This run uses the IHP SG13G2 PDK with a modified .lib file. The gates' delay, capacitance and power values were changed, so the results differ from those of the original IHP SG13G2. The other PDK files (.lef, .gds, wire RC) are unchanged.

## src/rtl/keypad_scanner_pkg.sv

```systemverilog
// Shared definitions for the 3x4 keypad scanner: key codes, scan state
// encoding and the row/column to frame-bit mapping.
package keypad_scanner_pkg;

  localparam int NUM_ROWS = 4;
  localparam int NUM_COLS = 3;
  localparam int NUM_KEYS = 12;

  localparam logic [3:0] KEY_STAR = 4'd10;
  localparam logic [3:0] KEY_HASH = 4'd11;
  localparam logic [3:0] KEY_NONE = 4'd15;

  // Enum value doubles as the column index being driven.
  typedef enum logic [1:0] {
    SCAN_COL0 = 2'd0,
    SCAN_COL1 = 2'd1,
    SCAN_COL2 = 2'd2
  } scan_state_t;

  // Frame bit index of a key: row*3 + col.
  function automatic logic [3:0] key_bit(input logic [1:0] row, input logic [1:0] col);
    return ({2'b00, row} * 4'd3) + {2'b00, col};
  endfunction

  // Key code of a frame bit. Layout: row0 1 2 3, row1 4 5 6, row2 7 8 9, row3 * 0 #.
  function automatic logic [3:0] bit_to_code(input int idx);
    logic [3:0] code;
    case (idx)
      0:  code = 4'd1;
      1:  code = 4'd2;
      2:  code = 4'd3;
      3:  code = 4'd4;
      4:  code = 4'd5;
      5:  code = 4'd6;
      6:  code = 4'd7;
      7:  code = 4'd8;
      8:  code = 4'd9;
      9:  code = KEY_STAR;
      10: code = 4'd0;
      11: code = KEY_HASH;
      default: code = KEY_NONE;
    endcase
    return code;
  endfunction

endpackage

```

## src/rtl/keypad_scanner_key_decode.sv

```systemverilog
// Combinational decode of a debounced 12-bit key frame into the one-hot
// digit bus, '*'/'#' levels, the binary key code and the multi-key flag.
module key_decode
  import keypad_scanner_pkg::*;
(
  input  logic [11:0] i_frame,
  output logic [9:0]  o_keypad,
  output logic        o_key_star,
  output logic        o_key_hash,
  output logic [3:0]  o_key_code,
  output logic        o_multi_key
);

  logic [3:0] w_count;
  logic [3:0] w_code;

  // Count pressed keys, remember the code of the last one seen, then
  // drive outputs only for the exactly-one-key case.
  always_comb begin
    w_count     = '0;
    w_code      = KEY_NONE;
    o_keypad    = '0;
    o_key_star  = 1'b0;
    o_key_hash  = 1'b0;
    o_key_code  = KEY_NONE;
    o_multi_key = 1'b0;
    for (int i = 0; i < NUM_KEYS; i++) begin
      if (i_frame[i]) begin
        w_count = w_count + 4'd1;
        w_code  = bit_to_code(i);
      end
    end
    if (w_count == 4'd1) begin
      o_key_code = w_code;
      if (w_code == KEY_STAR) begin
        o_key_star = 1'b1;
      end else if (w_code == KEY_HASH) begin
        o_key_hash = 1'b1;
      end else begin
        o_keypad = 10'b00_0000_0001 << w_code;
      end
    end else if (w_count > 4'd1) begin
      o_multi_key = 1'b1;
    end
  end

endmodule

```

## src/rtl/keypad_scanner.sv

```systemverilog
// 3x4 matrix keypad scanner: drives one column at a time, samples the rows
// on the last dwell cycle of each column, debounces whole frames and
// registers the decoded key outputs.
//
// Handshake: o_key_valid is a single-cycle strobe with no ready; it is
// asserted the same cycle the registered outputs first show a newly accepted
// single key, and the consumer must capture it in that cycle.
module keypad_scanner
  import keypad_scanner_pkg::*;
#(
  parameter int COL_DWELL      = 2,
  parameter int DEBOUNCE_SCANS = 4
) (
  input  logic        clk,
  input  logic        rst,
  input  logic [3:0]  i_row,
  output logic [2:0]  o_col,
  output logic [9:0]  o_keypad,
  output logic        o_key_star,
  output logic        o_key_hash,
  output logic [3:0]  o_key_code,
  output logic        o_key_valid,
  output logic        o_multi_key,
  output scan_state_t o_dbg_state
);

  localparam int DW = $clog2(COL_DWELL);
  localparam int SW = $clog2(DEBOUNCE_SCANS);
  localparam logic [DW-1:0] DWELL_LAST = DW'(COL_DWELL - 1);
  localparam logic [SW-1:0] STABLE_MAX = SW'(DEBOUNCE_SCANS - 1);

  scan_state_t r_state;
  scan_state_t w_state_next;
  logic [DW-1:0] r_dwell;
  logic          w_last_dwell;
  logic          w_frame_end;
  logic [2:0]    w_col;
  logic [1:0]    w_col_idx;

  logic [11:0]   r_raw;
  logic [11:0]   r_prev;
  logic [11:0]   r_deb;
  logic [11:0]   r_out_frame;
  logic [11:0]   w_frame;
  logic [SW-1:0] r_stable;
  logic [SW-1:0] w_stable_next;

  logic [9:0]    w_keypad;
  logic          w_key_star;
  logic          w_key_hash;
  logic [3:0]    w_key_code;
  logic          w_multi_key;

  logic [9:0]    r_keypad;
  logic          r_key_star;
  logic          r_key_hash;
  logic [3:0]    r_key_code;
  logic          r_key_valid;
  logic          r_multi_key;

  // Scan state register and per-column dwell counter.
  always_ff @(posedge clk or posedge rst) begin
    if (rst) begin
      r_state <= SCAN_COL0;
      r_dwell <= '0;
    end else begin
      r_state <= w_state_next;
      r_dwell <= w_last_dwell ? '0 : (r_dwell + DW'(1));
    end
  end

  // Next scan state and column drive; advance only after the full dwell.
  always_comb begin
    w_state_next = r_state;
    w_col        = 3'b001;
    w_col_idx    = 2'd0;
    w_last_dwell = (r_dwell == DWELL_LAST);
    case (r_state)
      SCAN_COL0: begin
        w_col     = 3'b001;
        w_col_idx = 2'd0;
        if (w_last_dwell) w_state_next = SCAN_COL1;
      end
      SCAN_COL1: begin
        w_col     = 3'b010;
        w_col_idx = 2'd1;
        if (w_last_dwell) w_state_next = SCAN_COL2;
      end
      SCAN_COL2: begin
        w_col     = 3'b100;
        w_col_idx = 2'd2;
        if (w_last_dwell) w_state_next = SCAN_COL0;
      end
      default: begin
        w_state_next = SCAN_COL0;
      end
    endcase
    w_frame_end = w_last_dwell && (r_state == SCAN_COL2);
  end

  // Raw frame with the current column's row bits merged in; only committed
  // on the last dwell cycle so the rows have had time to settle.
  always_comb begin
    w_frame = r_raw;
    for (int r = 0; r < NUM_ROWS; r++) begin
      w_frame[key_bit(2'(r), w_col_idx)] = i_row[r];
    end
  end

  // Stable counter: counts repeats of the same frame, saturating.
  always_comb begin
    w_stable_next = '0;
    if (w_frame == r_prev) begin
      w_stable_next = (r_stable == STABLE_MAX) ? r_stable : (r_stable + SW'(1));
    end
  end

  // Frame capture and debounce: debounced state loads after enough identical frames.
  always_ff @(posedge clk or posedge rst) begin
    if (rst) begin
      r_raw    <= '0;
      r_prev   <= '0;
      r_stable <= '0;
      r_deb    <= '0;
    end else begin
      if (w_last_dwell) r_raw <= w_frame;
      if (w_frame_end) begin
        r_prev   <= w_frame;
        r_stable <= w_stable_next;
        if (w_stable_next == STABLE_MAX) r_deb <= w_frame;
      end
    end
  end

  key_decode u_key_decode (
    .i_frame     (r_deb),
    .o_keypad    (w_keypad),
    .o_key_star  (w_key_star),
    .o_key_hash  (w_key_hash),
    .o_key_code  (w_key_code),
    .o_multi_key (w_multi_key)
  );

  // Registered outputs; the valid strobe fires when the debounced frame
  // changes to a new single-key value.
  always_ff @(posedge clk or posedge rst) begin
    if (rst) begin
      r_out_frame <= '0;
      r_keypad    <= '0;
      r_key_star  <= 1'b0;
      r_key_hash  <= 1'b0;
      r_key_code  <= KEY_NONE;
      r_key_valid <= 1'b0;
      r_multi_key <= 1'b0;
    end else begin
      r_out_frame <= r_deb;
      r_keypad    <= w_keypad;
      r_key_star  <= w_key_star;
      r_key_hash  <= w_key_hash;
      r_key_code  <= w_key_code;
      r_key_valid <= (r_deb != r_out_frame) && (w_key_code != KEY_NONE);
      r_multi_key <= w_multi_key;
    end
  end

  assign o_col       = w_col;
  assign o_keypad    = r_keypad;
  assign o_key_star  = r_key_star;
  assign o_key_hash  = r_key_hash;
  assign o_key_code  = r_key_code;
  assign o_key_valid = r_key_valid;
  assign o_multi_key = r_multi_key;
  assign o_dbg_state = r_state;

endmodule

```

## config.mk

```make
export PLATFORM = ihp-sg13g2
export DESIGN_NAME = keypad_scanner
export DESIGN_NICKNAME = d
export VERILOG_FILES = /design/src/rtl/keypad_scanner_pkg.sv /design/src/rtl/keypad_scanner_key_decode.sv /design/src/rtl/keypad_scanner.sv
export SDC_FILE = /design/constraint.sdc
export NUM_CORES = 1
export LEC_CHECK = 0
export BUFFER_PORTS_ARGS = -buffer_cell sg13g2_buf_1
export CORE_AREA = 20 20 164 167
export CTS_CLUSTER_DIAMETER = 150
export DETAILED_ROUTE_END_ITERATION = 10
export DIE_AREA = 0 0 184 187
export LIB_FILES = /design/modified/sg13g2_stdcell_typ_1p20V_25C.lib
export PLACE_DENSITY = 0.58
export SETUP_SLACK_MARGIN = 0.4
export SKIP_CTS_REPAIR_TIMING = 1
export SLEW_MARGIN = 10
export SYNTH_ARGS = -nofsm -noshare
export SYNTH_HDL_FRONTEND = slang
export SYNTH_SLANG_ARGS = --single-unit
```

## constraint.sdc

```tcl
create_clock -name clk -period 2.7 [get_ports clk]
set_input_delay 0 -clock clk [delete_from_list [all_inputs] [get_ports clk]]
set_output_delay 0 -clock clk [all_outputs]
set_load 0.01 [all_outputs]
```

## ihp-sg13g2_excerpts/config.mk

```make
# From ihp-sg13g2/config.mk (excerpt)
# A value set with ?= is a default, which the design's own settings replace.
export DONT_USE_CELLS += \
sg13g2_lgcp_1 \
sg13g2_sighold \
sg13g2_slgcp_1 \
sg13g2_dfrbp_2
export IO_PLACER_V ?= Metal2
export IO_PLACER_H ?= Metal3
export MIN_ROUTING_LAYER    ?= Metal2
export MAX_ROUTING_LAYER    ?= Metal5
```

## ihp-sg13g2_excerpts/tech.lef

```lef
# From ihp-sg13g2/lef/sg13g2_tech.lef (excerpt)
LAYER Metal2
  TYPE ROUTING ;
  DIRECTION VERTICAL ;
  PITCH 0.48 ;
  WIDTH 0.20 ;
END Metal2
LAYER Metal3
  TYPE ROUTING ;
  DIRECTION HORIZONTAL ;
  PITCH 0.42 ;
  WIDTH 0.20 ;
END Metal3
LAYER Metal4
  TYPE ROUTING ;
  DIRECTION VERTICAL ;
  PITCH 0.48 ;
  WIDTH 0.20 ;
END Metal4
LAYER Metal5
  TYPE ROUTING ;
  DIRECTION HORIZONTAL ;
  PITCH 0.42 ;
  WIDTH 0.20 ;
END Metal5
# From ihp-sg13g2/lef/sg13g2_stdcell.lef (excerpt)
SITE CoreSite
  CLASS CORE ;
  SIZE 0.48 BY 3.78 ;
END CoreSite
```

## ihp-sg13g2_excerpts/setRC.tcl

```tcl
# From ihp-sg13g2/setRC.tcl (excerpt)
# kohm/um and pF/um, for estimates until the routed wires are extracted.
set_layer_rc -layer Metal2 -resistance 2.53519E-03 -capacitance 1.69121E-04
set_layer_rc -layer Metal3 -resistance 1.54329E-03 -capacitance 1.82832E-04
set_layer_rc -layer Metal4 -resistance 6.31424E-04 -capacitance 1.66454E-04
set_layer_rc -layer Metal5 -resistance 6.84051E-04 -capacitance 8.57431E-05
set_wire_rc -signal -resistance 2.07259E-03 -capacitance 1.73072E-04
set_wire_rc -clock -resistance 2.48603E-03 -capacitance 1.44812E-04
```

## ihp-sg13g2_excerpts/modified/cells.lib

```liberty
/* Modified .lib (not the original IHP SG13G2 values) */
/* An excerpt, not the whole library; the values are the modified ones that the flow read. It holds,
   for a selection of cell families, the type with the most total area after synthesis of run 1.
   Some cells of the worst setup path after layout of run 1 are included. Some of that path's arcs
   have their delay table, with only the index points near the path's slews and loads. Of an arc's
   conditions, only those that set its delay on the path are kept. Further tables are examples, with
   their first few index points only. Other cells, attributes and tables are omitted. */
/* /design/modified/sg13g2_stdcell_typ_1p20V_25C.lib (modified) */
library (sg13g2_stdcell_typ_1p20V_25C) {
  delay_model : table_lookup;
  capacitive_load_unit (1,pf);
  leakage_power_unit : "1pW";
  time_unit : "1ns";
  voltage_unit : "1V";
  nom_voltage : 1.2;
  power_lut_template (POWER_7x7ds1) {
    variable_1 : input_transition_time;
    variable_2 : total_output_net_capacitance;
  }
  lu_table_template (TIMING_DELAY_7x7ds1) {
    variable_1 : input_net_transition;
    variable_2 : total_output_net_capacitance;
  }
  power_lut_template (passive_POWER_7x1ds1) {
    variable_1 : input_transition_time;
  }
  cell (sg13g2_a21oi_1) {
    area : 9.072;
    cell_leakage_power : 125.925;
    pin (Y) {
      direction : "output";
      function : "!((A1*A2)+B1)";
    }
    pin (A1) {
      direction : "input";
      capacitance : 0.00337559;
    }
    pin (A2) {
      direction : "input";
      capacitance : 0.00341543;
    }
    pin (B1) {
      direction : "input";
      capacitance : 0.00322368;
    }
  }
  cell (sg13g2_a221oi_1) {
    area : 14.5152;
    pin (Y) {
      direction : "output";
      function : "!((A1*A2)+(B1*B2)+C1)";
      timing () {
        related_pin : "C1";
        timing_sense : negative_unate;
        timing_type : combinational;
        when : "(!A1 * !A2 * B1 * !B2)";
        cell_rise (TIMING_DELAY_7x7ds1) {
          index_1 ("0.0186, 0.0966");
          index_2 ("0.001, 0.0234, 0.039");
          values ( \
            "0.0431931, 0.161798, 0.242605", \
            "0.0633557, 0.184728, 0.265888" \
          );
        }
      }
    }
    pin (A1) {
      direction : "input";
      capacitance : 0.00332254;
    }
    pin (A2) {
      direction : "input";
      capacitance : 0.00336277;
    }
    pin (B1) {
      direction : "input";
      capacitance : 0.00327547;
    }
    pin (B2) {
      direction : "input";
      capacitance : 0.00338306;
    }
    pin (C1) {
      direction : "input";
      capacitance : 0.00319861;
    }
  }
  cell (sg13g2_and2_1) {
    area : 9.072;
    cell_leakage_power : 111.464;
    pin (X) {
      direction : "output";
      function : "(A*B)";
      timing () {
        related_pin : "B";
        timing_sense : positive_unate;
        timing_type : combinational;
        cell_fall (TIMING_DELAY_7x7ds1) {
          index_1 ("0.0186, 0.0966");
          index_2 ("0.001, 0.0234, 0.039");
          values ( \
            "0.0669748, 0.128582, 0.16679", \
            "0.106129, 0.168969, 0.207333" \
          );
        }
      }
    }
    pin (A) {
      direction : "input";
      capacitance : 0.0032799;
    }
    pin (B) {
      direction : "input";
      capacitance : 0.00327159;
    }
  }
  cell (sg13g2_buf_1) {
    area : 7.2576;
    cell_leakage_power : 115.833;
    pin (X) {
      direction : "output";
      function : "A";
      timing () {
        related_pin : "A";
        timing_sense : positive_unate;
        timing_type : combinational;
        cell_rise (TIMING_DELAY_7x7ds1) {
          index_1 ("0.174, 0.3294, 0.6408, 1.263");
          index_2 ("0.001, 0.0234, 0.039");
          values ( \
            "0.0809546, 0.133208, 0.167188", \
            "0.103668, 0.158109, 0.192025", \
            "0.134204, 0.194226, 0.227851", \
            "0.175314, 0.245834, 0.279398" \
          );
        }
      }
    }
    pin (A) {
      direction : "input";
      capacitance : 0.00196915;
    }
  }
  cell (sg13g2_dfrbpq_1) {
    area : 48.9888;
    cell_leakage_power : 576.883;
    pin (Q) {
      direction : "output";
      function : "IQ";
      timing () {
        related_pin : "CLK";
        timing_sense : non_unate;
        timing_type : rising_edge;
        cell_rise (TIMING_DELAY_7x7ds1) {
          index_1 ("0.0186, 0.0966");
          index_2 ("0.0234, 0.039");
          values ( \
            "0.155089, 0.18541", \
            "0.181791, 0.212194" \
          );
        }
      }
    }
    pin (CLK) {
      direction : "input";
      capacitance : 0.00274198;
      internal_power () {
        rise_power (passive_POWER_7x1ds1) {
          index_1 ("0.0186, 0.0966");
          values ( \
            "0.013698, 0.013219" \
          );
        }
      }
    }
    pin (D) {
      direction : "input";
      capacitance : 0.00140542;
    }
    pin (RESET_B) {
      direction : "input";
      capacitance : 0.00503579;
    }
    ff (IQ,IQN) {
      clear : "RESET_B'";
      clocked_on : "CLK";
      next_state : "D";
    }
  }
  cell (sg13g2_inv_1) {
    area : 5.4432;
    cell_leakage_power : 74.9738;
    pin (Y) {
      direction : "output";
      function : "!(A)";
      timing () {
        related_pin : "A";
        timing_sense : negative_unate;
        timing_type : combinational;
        cell_rise (TIMING_DELAY_7x7ds1) {
          index_1 ("0.0186, 0.0966, 0.174");
          index_2 ("0.001, 0.0234, 0.039");
          values ( \
            "0.0137783, 0.0568809, 0.0858518", \
            "0.0266884, 0.0853439, 0.115469", \
            "0.0331377, 0.10789, 0.141529" \
          );
        }
      }
    }
    pin (A) {
      direction : "input";
      capacitance : 0.00289612;
    }
  }
  cell (sg13g2_mux2_1) {
    area : 18.144;
    cell_leakage_power : 283.29;
    pin (X) {
      direction : "output";
      function : "(!S*A0)+(S*A1)";
      timing () {
        related_pin : "A0";
        timing_sense : positive_unate;
        timing_type : combinational;
        cell_rise (TIMING_DELAY_7x7ds1) {
          index_1 ("0.0186, 0.0966");
          index_2 ("0.001, 0.0234");
          values ( \
            "0.0567666, 0.107509", \
            "0.0822841, 0.133266" \
          );
        }
      }
      internal_power () {
        related_pin : "S";
        rise_power (POWER_7x7ds1) {
          index_1 ("0.0186, 0.0966, 0.174");
          index_2 ("0.001, 0.0234");
          values ( \
            "0.0116183, 0.0121054", \
            "0.0115014, 0.0119638", \
            "0.0114614, 0.0118333" \
          );
        }
      }
    }
    pin (A0) {
      direction : "input";
      capacitance : 0.00280836;
    }
    pin (A1) {
      direction : "input";
      capacitance : 0.00291346;
    }
    pin (S) {
      direction : "input";
      capacitance : 0.00510081;
    }
  }
  cell (sg13g2_nand2_1) {
    area : 7.2576;
    cell_leakage_power : 106.432;
    pin (Y) {
      direction : "output";
      function : "!(A*B)";
      timing () {
        related_pin : "A";
        timing_sense : negative_unate;
        timing_type : combinational;
        cell_fall (TIMING_DELAY_7x7ds1) {
          index_1 ("0.0966, 0.174");
          index_2 ("0.001, 0.0234");
          values ( \
            "0.0344053, 0.107639", \
            "0.0427523, 0.130779" \
          );
        }
      }
    }
    pin (A) {
      direction : "input";
      capacitance : 0.00334768;
    }
    pin (B) {
      direction : "input";
      capacitance : 0.00345462;
    }
  }
  cell (sg13g2_nor2_1) {
    area : 7.2576;
    cell_leakage_power : 101.996;
    pin (Y) {
      direction : "output";
      function : "!(A+B)";
    }
    pin (A) {
      direction : "input";
      capacitance : 0.00346638;
    }
    pin (B) {
      direction : "input";
      capacitance : 0.00332773;
    }
  }
  cell (sg13g2_nor3_1) {
    area : 9.072;
    pin (Y) {
      direction : "output";
      function : "!(A+B+C)";
      timing () {
        related_pin : "A";
        timing_sense : negative_unate;
        timing_type : combinational;
        cell_rise (TIMING_DELAY_7x7ds1) {
          index_1 ("0.0186, 0.0966");
          index_2 ("0.001, 0.0234");
          values ( \
            "0.0683223, 0.245286", \
            "0.0910826, 0.269656" \
          );
        }
      }
    }
    pin (A) {
      direction : "input";
      capacitance : 0.00343252;
    }
    pin (B) {
      direction : "input";
      capacitance : 0.00344538;
    }
    pin (C) {
      direction : "input";
      capacitance : 0.00330459;
    }
  }
  cell (sg13g2_o21ai_1) {
    area : 9.072;
    cell_leakage_power : 162.099;
    pin (Y) {
      direction : "output";
      function : "!((A1+A2)*B1)";
      timing () {
        related_pin : "A1";
        timing_sense : negative_unate;
        timing_type : combinational;
        cell_rise (TIMING_DELAY_7x7ds1) {
          index_1 ("0.0186, 0.0966");
          index_2 ("0.001, 0.0234");
          values ( \
            "0.0528048, 0.176665", \
            "0.0753252, 0.202265" \
          );
        }
      }
    }
    pin (A1) {
      direction : "input";
      capacitance : 0.00330412;
    }
    pin (A2) {
      direction : "input";
      capacitance : 0.00327379;
    }
    pin (B1) {
      direction : "input";
      capacitance : 0.00314544;
    }
  }
  cell (sg13g2_or2_1) {
    area : 9.072;
    cell_leakage_power : 132.129;
    pin (X) {
      direction : "output";
      function : "(A+B)";
      timing () {
        related_pin : "A";
        timing_sense : positive_unate;
        timing_type : combinational;
        cell_rise (TIMING_DELAY_7x7ds1) {
          index_1 ("0.0186, 0.0966, 0.174");
          index_2 ("0.001, 0.0234");
          values ( \
            "0.0445297, 0.0966494", \
            "0.073889, 0.126422", \
            "0.0928226, 0.146043" \
          );
        }
      }
    }
    pin (A) {
      direction : "input";
      capacitance : 0.00328344;
    }
    pin (B) {
      direction : "input";
      capacitance : 0.00305517;
    }
  }
  cell (sg13g2_xnor2_1) {
    area : 14.5152;
    pin (Y) {
      direction : "output";
      function : "!(A^B)";
      timing () {
        related_pin : "B";
        timing_sense : non_unate;
        timing_type : combinational;
        cell_rise (TIMING_DELAY_7x7ds1) {
          index_1 ("0.0966, 0.174, 0.3294, 0.6408");
          index_2 ("0.001, 0.0234, 0.039, 0.0648");
          values ( \
            "0.0882637, 0.252981, 0.358647, 0.532675", \
            "0.109029, 0.293081, 0.399881, 0.573927", \
            "0.137133, 0.363283, 0.479941, 0.658886", \
            "0.175305, 0.470886, 0.613435, 0.816165" \
          );
        }
      }
    }
    pin (A) {
      direction : "input";
      capacitance : 0.00668993;
    }
    pin (B) {
      direction : "input";
      capacitance : 0.00605509;
    }
  }
  cell (sg13g2_xor2_1) {
    area : 14.5152;
    cell_leakage_power : 184.817;
    pin (X) {
      direction : "output";
      function : "(A^B)";
      internal_power () {
        related_pin : "B";
        rise_power (POWER_7x7ds1) {
          index_1 ("0.0186, 0.0966, 0.174");
          index_2 ("0.001, 0.0234, 0.039");
          values ( \
            "0.0076442, 0.00719378, 0.00696092", \
            "0.00689454, 0.00683482, 0.00668437", \
            "0.00672711, 0.00674989, 0.00663947" \
          );
        }
      }
    }
    pin (A) {
      direction : "input";
      capacitance : 0.00683687;
    }
    pin (B) {
      direction : "input";
      capacitance : 0.00611138;
    }
  }
}
```

The following results are with the modified .lib, not the original.
Word level (Yosys, flattened, before mapping)
Index checks and enable logic that the tools add are counted.
{"block": "totals", "wordCells": 117, "memories": 0, "rom_bits": 0, "latch_bits": 0, "ramBits": 0, "input_bits": 6, "output_inout_bits": 23, "reg_bits": 71}
{"block": "op_classes", "addsub": 16, "n_eq_ne": 13, "mul": 0, "div": 0, "reduce_logical": 9, "muxes": 56, "order_cmp": 9, "shifts": 1, "n_bitwise": 0}
{"operator": "4-bit two-way mux", "count": 24}
{"operator": "12-bit bitwise mux", "count": 4}
{"operator": "4-bit by 1-bit adder with 4-bit output, second input constant", "count": 10}
{"operator": "10-bit two-way mux", "count": 3}
{"operator": "1-bit two-way mux", "count": 13}
{"operator": "1-bit demux with 4-bit select", "count": 3}
{"operator": "12-bit == test", "count": 1}
{"operator": "12-bit inequality test", "count": 1}
{"operator": "4-bit by 5-bit < comparator with 1-bit output, second input constant", "count": 2}
{"operator": "2-bit two-way mux", "count": 5}
{"operator": "1-bit by 4-bit << shifter with 10-bit output, first input constant", "count": 1}
{"operator": "4-bit == test, second input constant", "count": 2}
{"operator": "4-bit by 1-bit greater-or-equal comparator with 1-bit output, second input constant", "count": 2}
{"operator": "2-bit == test, second input constant", "count": 3}
{"operator": "1-bit logical AND", "count": 6}
{"operator": "2-bit inequality test, second input constant", "count": 3}
{"operator": "2-bit case mux with 3 select lines", "count": 1}
{"operator": "3-bit case mux with 2 select lines", "count": 1}
{"operator": "2-bit by 5-bit < comparator with 1-bit output, second input constant", "count": 1}
{"operator": "3-bit by 5-bit < comparator with 1-bit output, second input constant", "count": 1}
{"operator": "3-bit by 2-bit adder with 4-bit output, first input constant", "count": 1}
{"operator": "4-bit by 2-bit adder with 4-bit output, first input constant", "count": 1}
{"operator": "4-bit by 1-bit == test with 1-bit output, second input constant", "count": 1}
{"operator": "4-bit by 1-bit greater-than comparator with 1-bit output, second input constant", "count": 1}
{"operator": "13 further kinds", "count": 13}

Logic depth before layout (Yosys ltp)
Gate-level depths: netlist of run 1.
{"block": "depth", "word_depth": 27, "depth_mapped": 13}

By module
From an unflattened synthesis of run 1, not the netlist that was laid out.
{"block": "unflattened", "cells_unflattened": 344, "area_unflattened_um2": 6651.4}
{"mod": "keypad_scanner", "n_inst": 1, "cells_each": 234, "seq_area_each_um2": 3478.2, "area_each_um2": 5539.2}
{"mod": "key_decode", "n_inst": 1, "cells_each": 110, "seq_area_each_um2": 0.0, "area_each_um2": 1112.2}

Worst setup path before layout of run 1
No wires, ideal clock.
{"block": "synth_path", "path_type": "reg2reg", "start": "register r_deb[1]", "end": "register r_key_code[3], in the netlist o_key_code[3]", "t_arrival_ns": 1.856, "n_path_buf": 1, "path_slack_ns": 0.760, "period_less_slack_ns": 1.940, "stages_incl_launch_ff": 10, "path_cell_list": "dfrbpq_1 -> buf_8 -> xnor2_1 -> xnor2_1 -> xnor2_1 -> xnor2_1 -> xnor2_1 -> xnor2_1 -> nand4_1 -> a21oi_1"}
{"block": "synth_via", "elab_chain_cells": 23, "word_cells_on_any_way": 34, "classes_between": "10 x add/sub; 1 x eq/ne; 23 x mux"}
{"item": "start, declared", "line": "keypad_scanner.sv:42", "text": "logic [11:0] r_deb;"}
{"item": "start signal, assigned", "line": "keypad_scanner.sv:130", "text": "if (w_stable_next == STABLE_MAX) r_deb <= w_frame;"}
{"item": "4-bit two-way mux", "line": "keypad_scanner_key_decode.sv:28", "text": "if (i_frame[i]) begin"}
{"item": "4-bit by 1-bit adder with 4-bit output", "line": "keypad_scanner_key_decode.sv:29", "text": "w_count = w_count + 4'd1;"}
{"item": "4-bit two-way mux", "line": "keypad_scanner_key_decode.sv:28"}
{"item": "4-bit by 1-bit adder with 4-bit output", "line": "keypad_scanner_key_decode.sv:29"}
{"item": "4-bit two-way mux", "line": "keypad_scanner_key_decode.sv:28"}
{"item": "4-bit by 1-bit adder with 4-bit output", "line": "keypad_scanner_key_decode.sv:29"}
{"item": "4-bit two-way mux", "line": "keypad_scanner_key_decode.sv:28"}
{"item": "4-bit by 1-bit adder with 4-bit output", "line": "keypad_scanner_key_decode.sv:29"}
{"item": "(+7 left out)"}
{"item": "4-bit by 1-bit adder with 4-bit output", "line": "keypad_scanner_key_decode.sv:29"}
{"item": "4-bit two-way mux", "line": "keypad_scanner_key_decode.sv:28"}
{"item": "4-bit by 1-bit adder with 4-bit output", "line": "keypad_scanner_key_decode.sv:29"}
{"item": "4-bit two-way mux", "line": "keypad_scanner_key_decode.sv:28"}
{"item": "4-bit by 1-bit adder with 4-bit output", "line": "keypad_scanner_key_decode.sv:29"}
{"item": "4-bit two-way mux", "line": "keypad_scanner_key_decode.sv:28"}
{"item": "4-bit by 1-bit == test with 1-bit output", "line": "keypad_scanner_key_decode.sv:33", "text": "if (w_count == 4'd1) begin"}
{"item": "4-bit two-way mux (*)", "line": "keypad_scanner_key_decode.sv:33"}
{"item": "end signal, assigned", "line": "keypad_scanner.sv:160", "text": "r_key_code <= w_key_code;"}
{"item": "end, declared", "line": "keypad_scanner.sv:57", "text": "logic [3:0] r_key_code;"}
Mark *: on every way between the ends. The rest lies on a longest branch, timed or not.
A chain may end at the register's enable or synchronous reset.

Final worst setup path of run 1
{"block": "layout_path", "start": "register r_deb[1]", "end": "register r_keypad[4], in the netlist o_keypad[4]"}
{"block": "layout_via", "elab_chain_cells": 23, "word_cells_on_any_way": 39, "classes_between": "10 x add/sub; 3 x eq/ne; 1 x shift; 25 x mux"}
{"item": "4-bit two-way mux", "line": "keypad_scanner_key_decode.sv:28"}
{"item": "4-bit by 1-bit adder with 4-bit output", "line": "keypad_scanner_key_decode.sv:29"}
{"item": "4-bit two-way mux", "line": "keypad_scanner_key_decode.sv:28"}
{"item": "4-bit by 1-bit adder with 4-bit output", "line": "keypad_scanner_key_decode.sv:29"}
{"item": "4-bit two-way mux", "line": "keypad_scanner_key_decode.sv:28"}
{"item": "4-bit by 1-bit adder with 4-bit output", "line": "keypad_scanner_key_decode.sv:29"}
{"item": "4-bit two-way mux", "line": "keypad_scanner_key_decode.sv:28"}
{"item": "4-bit by 1-bit adder with 4-bit output", "line": "keypad_scanner_key_decode.sv:29"}
{"item": "(+8 left out)"}
{"item": "4-bit two-way mux", "line": "keypad_scanner_key_decode.sv:28"}
{"item": "4-bit by 1-bit adder with 4-bit output", "line": "keypad_scanner_key_decode.sv:29"}
{"item": "4-bit two-way mux", "line": "keypad_scanner_key_decode.sv:28"}
{"item": "4-bit by 1-bit adder with 4-bit output", "line": "keypad_scanner_key_decode.sv:29"}
{"item": "4-bit two-way mux", "line": "keypad_scanner_key_decode.sv:28"}
{"item": "4-bit by 1-bit == test with 1-bit output", "line": "keypad_scanner_key_decode.sv:33"}
{"item": "10-bit two-way mux (*)", "line": "keypad_scanner_key_decode.sv:33"}
{"item": "net u_key_decode.o_keypad[4]", "line": "keypad_scanner_key_decode.sv:7", "text": "output logic [9:0] o_keypad,"}
{"item": "end signal, assigned", "line": "keypad_scanner.sv:157", "text": "r_keypad <= w_keypad;"}
{"item": "end, declared", "line": "keypad_scanner.sv:54", "text": "logic [9:0] r_keypad;"}
The timed path passes the listed nets; every way through them passes the cells marked *.

The excerpt's cells in the synthesized netlist of run 1
{"cell_type": "dfrbpq_1", "count": 71, "total_area_um2": 3478.2}
{"cell_type": "mux2_1", "count": 42, "total_area_um2": 762.0}
{"cell_type": "xor2_1", "count": 22, "total_area_um2": 319.3}
{"cell_type": "a21oi_1", "count": 33, "total_area_um2": 299.4}
{"cell_type": "buf_1", "count": 38, "total_area_um2": 275.8}
{"cell_type": "xnor2_1", "count": 17, "total_area_um2": 246.8}
{"cell_type": "nand2_1", "count": 25, "total_area_um2": 181.4}
{"cell_type": "nor2_1", "count": 19, "total_area_um2": 137.9}
{"cell_type": "o21ai_1", "count": 15, "total_area_um2": 136.1}
{"cell_type": "inv_1", "count": 22, "total_area_um2": 119.8}
{"cell_type": "and2_1", "count": 10, "total_area_um2": 90.7}
{"cell_type": "nor3_1", "count": 9, "total_area_um2": 81.6}
{"cell_type": "a221oi_1", "count": 4, "total_area_um2": 58.1}
{"cell_type": "or2_1", "count": 6, "total_area_um2": 54.4}
{"cell_type": "types not in the excerpt (14)", "count": 74, "total_area_um2": 830.9}
{"cell_type": "all cells", "count": 407, "total_area_um2": 7072.4}

Cell delays on the worst setup path of the routed design of run 1
With extracted wires. A load is pins plus wire; the timer also models wire resistance, so a delay can differ from the table's value at that load.
{"block": "layout_path_start", "path_type": "reg2reg", "launch_clk_at_ns": 0.2048}
{"cell_type": "dfrbpq_1", "pins": "CLK -> Q", "edge_in_out": "rise -> rise", "wire_delay_in_ns": 0.0000, "input_slew_ns": 0.0182, "fanout": 8, "load_cap_pF": 0.0387, "arc_delay_ns": 0.1843, "out_arrival_ns": 0.3891}
{"cell_type": "xnor2_1", "pins": "A -> Y", "edge_in_out": "rise -> rise", "wire_delay_in_ns": 0.0005, "input_slew_ns": 0.1133, "fanout": 1, "load_cap_pF": 0.0065, "arc_delay_ns": 0.1468, "out_arrival_ns": 0.5364}
{"cell_type": "xnor2_1", "pins": "B -> Y", "edge_in_out": "rise -> rise", "wire_delay_in_ns": 0.0000, "input_slew_ns": 0.1033, "fanout": 6, "load_cap_pF": 0.0374, "arc_delay_ns": 0.3512, "out_arrival_ns": 0.8876}
{"cell_type": "xnor2_1", "pins": "B -> Y", "edge_in_out": "rise -> rise", "wire_delay_in_ns": 0.0005, "input_slew_ns": 0.3841, "fanout": 3, "load_cap_pF": 0.0161, "arc_delay_ns": 0.3042, "out_arrival_ns": 1.1922}
{"cell_type": "xnor2_1", "pins": "B -> Y", "edge_in_out": "rise -> fall", "wire_delay_in_ns": 0.0001, "input_slew_ns": 0.2542, "fanout": 1, "load_cap_pF": 0.0029, "arc_delay_ns": 0.1236, "out_arrival_ns": 1.3160}
{"cell_type": "buf_2", "pins": "A -> X", "edge_in_out": "fall -> fall", "wire_delay_in_ns": 0.0000, "input_slew_ns": 0.0637, "fanout": 4, "load_cap_pF": 0.0196, "arc_delay_ns": 0.0836, "out_arrival_ns": 1.3996}
{"cell_type": "buf_1", "pins": "A -> X", "edge_in_out": "fall -> fall", "wire_delay_in_ns": 0.0001, "input_slew_ns": 0.0334, "fanout": 1, "load_cap_pF": 0.0040, "arc_delay_ns": 0.0517, "out_arrival_ns": 1.4514}
{"cell_type": "and2_1", "pins": "B -> X", "edge_in_out": "fall -> fall", "wire_delay_in_ns": 0.0000, "input_slew_ns": 0.0178, "fanout": 1, "load_cap_pF": 0.0044, "arc_delay_ns": 0.0760, "out_arrival_ns": 1.5274}
{"cell_type": "a221oi_1", "pins": "C1 -> Y", "edge_in_out": "fall -> rise", "wire_delay_in_ns": 0.0000, "input_slew_ns": 0.0282, "fanout": 8, "load_cap_pF": 0.0362, "arc_delay_ns": 0.2304, "out_arrival_ns": 1.7579}
{"cell_type": "buf_1", "pins": "A -> X", "edge_in_out": "rise -> rise", "wire_delay_in_ns": 0.0008, "input_slew_ns": 0.3546, "fanout": 8, "load_cap_pF": 0.0350, "arc_delay_ns": 0.1860, "out_arrival_ns": 1.9446}
{"cell_type": "nand2_1", "pins": "A -> Y", "edge_in_out": "rise -> fall", "wire_delay_in_ns": 0.0003, "input_slew_ns": 0.1165, "fanout": 2, "load_cap_pF": 0.0121, "arc_delay_ns": 0.0746, "out_arrival_ns": 2.0196}
{"cell_type": "nor3_1", "pins": "A -> Y", "edge_in_out": "fall -> rise", "wire_delay_in_ns": 0.0000, "input_slew_ns": 0.0604, "fanout": 1, "load_cap_pF": 0.0036, "arc_delay_ns": 0.1013, "out_arrival_ns": 2.1210}
{"block": "layout_path_end", "t_arrival_ns": 2.1210, "required_ns": 2.8092, "path_slack_ns": 0.6882}

The following results are with the modified .lib, not the original.
==> results of run 1 <==
-- layout make-up --
class	count	area [µm²]	area share
clock inverter	9	48.99	0.006016
sequential	71	3478	0.4271
multi-input combinational	275	3175	0.3899
clock buffer	17	749.3	0.09202
inverter	22	119.8	0.01471
timing repair buffer	72	571.5	0.07019
-- layer usage --
| metal | track usage | share of wire | vias up | wire length [µm] |
|---|---|---|---|---|
| Metal1 | - | - | 1557 | - |
| Metal2 | 0.1200 | 0.56 | 1317 | 6401 |
| Metal3 | 0.07242 | 0.43 | 32 | 4869 |
| Metal4 | 0 | 0.0091 | 0 | 103 |
| Metal5 | 0 | 0 | - | 0 |
-- worst max-delay path, cell delays in order, from the launching register on --
cell and delay [ns]:
dfrbpq_1 0.18, xnor2_1 0.15, xnor2_1 0.35, xnor2_1 0.30
xnor2_1 0.12, buf_2 0.08, buf_1 0.05, and2_1 0.08
a221oi_1 0.23, buf_1 0.19, nand2_1 0.07, nor3_1 0.10
-- registers in the layout (all words and copies together), names as in the netlist --
name and flops:
r_deb 12, r_out_frame 12, r_prev 12, r_raw 12, o_keypad 10, o_key_code 4
o_dbg_state 2, r_stable 2, o_key_hash 1, o_key_star 1, o_key_valid 1, o_multi_key 1
r_dwell 1
-- worst paths after layout --
kind / end / slack (ns) / cells past startpoint
max in group asynchronous: r_out_frame[3] / 1.76 / 7
setup / recovery: o_keypad[4] / 0.69 / 11
min in group asynchronous: r_prev[11] / 0.26 / 3
hold / removal: r_out_frame[11] / 0.17 / 0
setup reg to reg: o_keypad[4] / 0.69 / 11
hold reg to reg: r_out_frame[11] / 0.17 / 0
-- stage by stage --
step                std cells  instance area [µm²]  power (mW)    util  hold slack [ns]
finish                    466                 8143       3.557  0.3950           0.1687
global route              466                 8143       3.630  0.3950           0.1777
CTS                       456                 8021       3.571  0.3891         -0.02603
detailed placement        430                 7223       1.857  0.3504           0.1675
global placement          430                 7223       1.856  0.3504           0.1669
floorplan                 407                 7073       1.839       -          0.09309
-- power by group through the flow --
stage          Combinational, mW  Clock (mW)  Sequential, mW
5_1_grt                   0.0767        1.77            1.78
3_3_place_gp              0.0629           0            1.79
4_1_cts                   0.0635        1.72            1.78
2_1_floorplan             0.0471           0            1.79
6_report                  0.0695        1.70            1.78
3_5_place_dp              0.0633           0            1.79
-- placed cells by master (no fill, tap or decap) --
cell type and instances:
a21o_1 13, a21oi_1 33, a221oi_1 4, a22oi_1 3
and2_1 10, and3_1 2, and4_1 3, buf_1 65
buf_16 16, buf_2 2, buf_8 1, dfrbpq_1 71
dlygate4sd3_1 5, inv_1 31, mux2_1 42, nand2_1 25
nand2b_1 4, nand3_1 18, nand3b_1 2, nand4_1 9
nor2_1 19, nor2b_1 2, nor3_1 9, nor3_2 1
nor4_1 12, o21ai_1 15, or2_1 6, or3_1 3
or4_1 1, xnor2_1 17, xor2_1 22
-- kinds of logic after synthesis --
family,after synthesis,share of synthesized area
AO/OA/AOI/OAI,68,0.09773
XOR/XNOR,39,0.08004
buffers and inverters,61,0.05926
flip-flops,71,0.4918
multiplexers,42,0.1077
AND/OR/NAND/NOR,126,0.1634
==> impl_metrics.json, run 1 <==
{
  "nFillCells": 1296,
  "vias": 2906,
  "ys_warn_count": 1,
  "switching_share": 0.1073,
  "clock_latency_ns": 0.21,
  "preCtsSetupSlack_ns": 0.4069,
  "final_max_slew_viol_count": 0,
  "drv_fanout": 1,
  "num_io_pins": 29,
  "finalNetCount": 465,
  "fmax_mhz": 497.1,
  "root_buffer": "buf_8",
  "startpoint_type": "register",
  "synthesis.area_um2": 7073,
  "rsz0062_at_grt": "false",
  "die_w_um": 184,
  "grt_first_pass_wirelength_mm": 18.50,
  "die_area_um2": 34410,
  "rows": 38,
  "synthTopCellsByArea": "dfrbpq_1 49%, mux2_1 11%, xor2_1 4.5%, a21oi_1 4.2%, buf_1 3.9%",
  "syn_inst": 407,
  "gp_congestion": 0.4951,
  "skew_ns": 0.005942,
  "slew_headroom": 0.8468,
  "post-route-period-util": 0.7451,
  "setup_viol": 0,
  "initial_utilization": 0.3431,
  "grt_pass1_vias": 3041,
  "drive_gt1_frac": 0.04292,
  "power.density_nw_per_um2": 436.8,
  "antenna_left": 0,
  "avgViaCountPerCell": 6.236,
  "path_clk_slew_ns": 0.02,
  "p_clk_frac": 0.479,
  "worstSetupPathType": "register to register",
  "synth.most_common_cell": "dfrbpq_1",
  "syn_avg_cell_area_um2": 17.38,
  "die_h_um": 187,
  "grt_max_degree": 17,
  "layout_setup_ws_ns": 0.6882,
  "port_buffers": 28,
  "cp.arrival_ns": 2.12,
  "critPathLaunch": "r_deb[1]",
  "coreArea_um2": 20620,
  "post-route-drc-count": 0,
  "synth-main-ff-cell": "dfrbpq_1",
  "cts_tree": "done",
  "max-cap-violations": 0,
  "p_int_mw": 3.174,
  "h-tree-depth": 4,
  "cts_buffers": 17,
  "hold_viol_final": 0,
  "worst_slew_pin_slew_ns": 0.3841,
  "syn_nets": 413,
  "hpwl_mm": 8.726,
  "r2r-start": "r_deb[1]",
  "antenna_found_initial": 0,
  "status": "complete, but fails checks",
  "period_needed_ns": 2.012,
  "ys_seq_area_frac": 0.4918,
  "worstHoldStart": "r_deb[11]",
  "taps": 0,
  "yosys-top-cells-count": "71 x dfrbpq_1, 42 x mux2_1, 38 x buf_1",
  "antenna_cells": 0,
  "wl_per_cell_um": 24.41,
  "tns_ns": 0,
  "synth-seq-cells": 71,
  "synth_top_area_frac": 0.4918,
  "peakVddDrop_v": 0.006206,
  "hold_path.class": "register to register",
  "power.switching_uw": 381.8,
  "worstPathMaxFanout": 8,
  "cp.required_ns": 2.81,
  "seqPwrFrac": 0.501,
  "clock_path_buffers": 2,
  "grt_overflow": 0,
  "synth.distinct_cells": 28,
  "failed_checks": "max-fanout violations",
  "p_comb_frac": 0.020,
  "drtPass1Iterations": 4,
  "routed_wl_mm": 11.37,
  "groute.usage.overall": 0.04658,
  "yosysTopAreaCell": "dfrbpq_1",
  "leakage_nw": 777.0,
  "clock_sinks": 71,
  "syn2layout_area_growth_pct": 15.14,
  "first_iter_violations": 109,
  "critPathCaptureType": "register"
}
No activity file was read; power rests on OpenSTA's default activity.
==> run 2, diff against run 1 <==
Settings changed: PLACE_DENSITY 0.58 to 0.6.
Clock period 2.7 ns to 1.7 ns, I/O delays scaled along.
The following results are with the modified .lib, not the original.
==> impl_metrics.json, run 2 (synthesis results as in run 1) <==
{
  "status": "complete, but fails checks",
  "failed_checks": "max-fanout violations",
  "p_comb_frac": 0.020,
  "finalNetCount": 505,
  "peakVddDrop_v": 0.008986,
  "port_buffers": 28,
  "power_mw": 5.677,
  "worst_slew_pin_slew_ns": 0.2690,
  "first_iter_violations": 184,
  "cts_tree": "done",
  "final_cells": 506,
  "critPathCaptureType": "register",
  "clock_latency_ns": 0.21,
  "post-route-period-util": 0.8707,
  "die_area_um2": 34410,
  "final_util": 0.4190,
  "taps": 0,
  "hold_path.class": "primary input to register",
  "antenna_found_initial": 0,
  "final_area_um2": 8638,
  "startpoint_type": "register",
  "fmax_mhz": 675.6,
  "die_h_um": 187,
  "setup_viol": 0,
  "cp.required_ns": 1.82,
  "period_needed_ns": 1.480,
  "final_max_slew_viol_count": 0,
  "grtUsagemetal3": 0.07635,
  "gr-usage-metal4": 0,
  "busiest_layer": "Metal2",
  "worstPathMaxFanout": 4,
  "path_clk_slew_ns": 0.02,
  "antenna_left": 0,
  "preCtsSetupSlack_ns": -0.008414,
  "drive_gt1_frac": 0.1364,
  "grt_pass1_vias": 3096,
  "hold_ws_ns": 0.01580,
  "post-route-drc-count": 0,
  "initial_utilization": 0.3431,
  "final_common_cell": "buf_1",
  "die_w_um": 184,
  "power.density_nw_per_um2": 657.2,
  "grt_max_degree": 17,
  "p_clk_frac": 0.481,
  "p_int_mw": 5.042,
  "antenna_cells": 0,
  "cts_buffers": 17,
  "wl_per_cell_um": 24.27,
  "gp_congestion": 0.4909,
  "skew_ns": 0.009816,
  "root_buffer": "buf_8",
  "switching_share": 0.1118,
  "leakage_nw": 763.2,
  "drtPass1Iterations": 4,
  "place_inst": 441,
  "layout_setup_ws_ns": 0.2198,
  "power.switching_uw": 634.5,
  "seqPwrFrac": 0.499,
  "max-cap-violations": 0,
  "grt_first_pass_wirelength_mm": 18.94,
  "slew_headroom": 0.8927,
  "clock_sinks": 71,
  "grt_overflow": 0,
  "syn2layout_area_growth_pct": 22.14,
  "vias": 3133,
  "clock_path_buffers": 2,
  "rows": 38,
  "cp.arrival_ns": 1.60,
  "coreArea_um2": 20620,
  "worstSetupPathType": "register to register",
  "routed_wl_mm": 12.28,
  "h-tree-depth": 4,
  "use_metal2": 0.1198,
  "drv_fanout": 1,
  "hpwl_mm": 8.845,
  "num_io_pins": 29,
  "groute.usage.overall": 0.04768,
  "placed_cell_area_um2": 7323,
  "tns_ns": 0,
  "layout_common_cells": "86 x buf_1, 67 x dfrbpq_1, 39 x mux2_1",
  "avgViaCountPerCell": 6.192,
  "hold_viol_final": 0,
  "rsz0062_at_grt": "true"
}
## run 2: cell count changes in the layout (fill, tap and decap cells not counted), moves of 4 or more
cell,previous run,this run
buf_2,2,19
dfrbpq_1,71,67
buf_1,65,86
nor4_1,12,5
nor4_2,0,7
dfrbpq_2,0,4
## run 2: power by group through the flow
stage / sequential, mW / combinational, mW / clock (mW)
3_3_place_gp: 2.85 / 0.100 / 0
2_1_floorplan: 2.85 / 0.0749 / 0
3_5_place_dp: 2.85 / 0.101 / 0
5_1_grt: 2.83 / 0.125 / 2.83
4_1_cts: 2.83 / 0.102 / 2.75
6_report: 2.83 / 0.114 / 2.73
## run 2: path summary, 6_finish.rpt
check                                from         endpoint  slack [ns]  cells after the start
worst max-delay path             r_deb[5]    o_key_code[2]        0.22                     12
worst min-delay path             i_row[2]         r_raw[7]        0.02                      2
worst max register to register   r_deb[5]    o_key_code[2]        0.22                     12
worst min register to register  r_deb[10]  r_out_frame[10]        0.17                      0
max in group asynchronous             rst   o_dbg_state[0]        1.21                      5
min in group asynchronous             rst      o_keypad[0]        0.09                      3
## run 2: critical path, stage by stage, from the launching register on
cell      delay (ns)
dfrbpq_2        0.14
xnor2_1         0.12
xnor2_1         0.13
buf_2           0.09
xnor2_1         0.11
buf_2           0.08
xnor2_1         0.10
buf_2           0.09
xnor2_1         0.15
xnor2_1         0.15
buf_2           0.10
nand4_1         0.07
a21oi_1         0.05
## run 2: layer usage
layer / vias to the layer above / part of all wire / wire length (µm)
Metal5: - / 0 / 0
Metal4: 0 / 0.018 / 215
Metal3: 43 / 0.43 / 5238
Metal2: 1444 / 0.56 / 6828
Metal1: 1646 / - / -
## run 2: area by class of cell
type                    instances  area (µm²)
clock buffers                  17       749.3
clock inverters                 9       48.99
fillers                      1234       11980
inverters                      22       121.6
multi-input cells             275        3313
flip-flops and latches         71        3485
repair buffers                112       919.9
==> run 3, diff against run 2 <==
Settings changed: CORE_AREA 20 20 164 167 to 18 18 162 165, DIE_AREA 0 0 184 187 to 0 0 180 183.
The following results are with the modified .lib, not the original.
==> impl_metrics.json, run 3 (synthesis results as in run 1) <==
{
  "critPathTopFamily": "XOR/XNOR gates",
  "cp.arrival_ns": 1.60,
  "final_max_slew_viol_count": 0,
  "clock_path_buffers": 2,
  "leakage_nw": 748.3,
  "worstPathMaxFanout": 4,
  "wl_per_cell_um": 24.44,
  "hold_path.class": "primary input to register",
  "cts_buffers": 17,
  "nFillCells": 1237,
  "initial_utilization": 0.3431,
  "post-route-drc-count": 0,
  "r2r-end": "o_key_valid",
  "tns_ns": 0,
  "startpoint_type": "register",
  "die_w_um": 180,
  "critPathBufInv": 2,
  "fmax_mhz": 674.9,
  "clock_latency_ns": 0.21,
  "groute.usage.overall": 0.04932,
  "gp_congestion": 0.4927,
  "final_util": 0.4331,
  "avgViaCountPerCell": 6.216,
  "clock_sinks": 71,
  "switching_share": 0.1093,
  "h-tree-depth": 4,
  "grt_first_pass_wirelength_mm": 19.36,
  "taps": 0,
  "critPathCaptureType": "register",
  "antenna_left": 0,
  "rsz0062_at_grt": "true",
  "failed_checks": "max-fanout violations",
  "worst_slew_pin_slew_ns": 0.3467,
  "power.density_nw_per_um2": 634.6,
  "min_to": "r_raw[0]",
  "grt_overflow": 0,
  "p_clk_frac": 0.479,
  "post-route-period-util": 0.8716,
  "hold_viol_final": 0,
  "setup_viol": 0,
  "finalNetCount": 523,
  "drtPass1Iterations": 4,
  "layout_common_cells": "102 x buf_1, 66 x dfrbpq_1, 41 x mux2_1",
  "crit_path_top_delay_cell": "xnor2_1",
  "antenna_found_initial": 0,
  "cp_common_cell": "xnor2_1",
  "power.switching_uw": 619.0,
  "final_common_cell": "buf_1",
  "slew_headroom": 0.8617,
  "r2r_slack_ns": 0.22,
  "first_iter_violations": 204,
  "die_h_um": 183,
  "cts_tree": "done",
  "grt_pass1_vias": 3130,
  "seqPwrFrac": 0.500,
  "syn2layout_area_growth_pct": 26.24,
  "vias": 3257,
  "antenna_cells": 0,
  "ff2ff_path_depth": 10,
  "drive_gt1_frac": 0.1374,
  "p_int_mw": 5.046,
  "skew_ns": 0.009868,
  "routed_wl_mm": 12.81,
  "rows": 38,
  "cp.required_ns": 1.82,
  "slowest_delay_ns": 0.20,
  "worstSetupPathType": "register to register",
  "worstHoldStart": "i_row[0]",
  "path_clk_slew_ns": 0.02,
  "cp.depth": 10,
  "coreArea_um2": 20620,
  "root_buffer": "buf_8",
  "period_needed_ns": 1.482,
  "drv_fanout": 1,
  "die_area_um2": 32940,
  "critical_path.cell_chain": "xnor2_1 > xnor2_1 > xnor2_1 > xnor2_1 > buf_2 > xnor2_1 > xnor2_1 > buf_2 > nand4_1 > a21oi_1",
  "r2r-start": "r_deb[5]",
  "grt_max_degree": 17,
  "p_comb_frac": 0.021,
  "port_buffers": 28,
  "final_area_um2": 8929,
  "hpwl_mm": 8.847,
  "max-cap-violations": 0,
  "placed_cell_area_um2": 7354,
  "num_io_pins": 29,
  "holdPathStages": 2,
  "peakVddDrop_v": 0.004205,
  "status": "complete, but fails checks"
}
## run 3: final cells by class
cell class,count,area (µm²),area share
clock inverter,9,48.99,0.005487
inverter,22,121.6,0.01362
timing repair buffer,130,1203,0.1347
multi-input combinational,275,3319,0.3717
sequential,71,3487,0.3906
clock buffer,17,749.3,0.08393
## run 3: through the flow
stage,instances,hold slack (ns),worst slack [ns],power [mW]
finish,524,0.01185,0.2182,5.666
global route,524,0.01423,0.1009,5.776
CTS,471,-0.004188,0.008013,5.672
detailed placement,445,0.1704,0.002007,2.950
global placement,445,0.1691,0.07463,2.948
floorplan,407,0.09309,-0.2201,2.922
## run 3: power by group through the flow
stage / combinational, mW / clock (mW) / sequential, mW
after detailed placement: 0.102 / 0 / 2.85
after global placement: 0.101 / 0 / 2.85
after CTS: 0.102 / 2.74 / 2.83
after global routing: 0.133 / 2.81 / 2.84
final: 0.121 / 2.71 / 2.83
after floorplan: 0.0749 / 0 / 2.85
## run 3: routing by layer
layer | GRT usage | vias to the layer above | wire length (µm)
Metal1 | - | 1682 | -
Metal2 | 0.1260 | 1498 | 7122
Metal3 | 0.07741 | 77 | 5152
Metal4 | 0 | 0 | 534
Metal5 | 0 | - | 0
## run 3: worst max path at each step
stage | from | end | slack, ns
finish | r_deb[5] | o_key_valid | 0.22
CTS | r_deb[0] | o_keypad[0] | 0.008
global route | r_deb[5] | o_key_valid | 0.10
floorplan | r_deb[1] | o_key_code[2] | -0.22
detailed placement | r_deb[0] | o_keypad[8] | 0.002
global placement | r_deb[0] | o_key_code[3] | 0.07
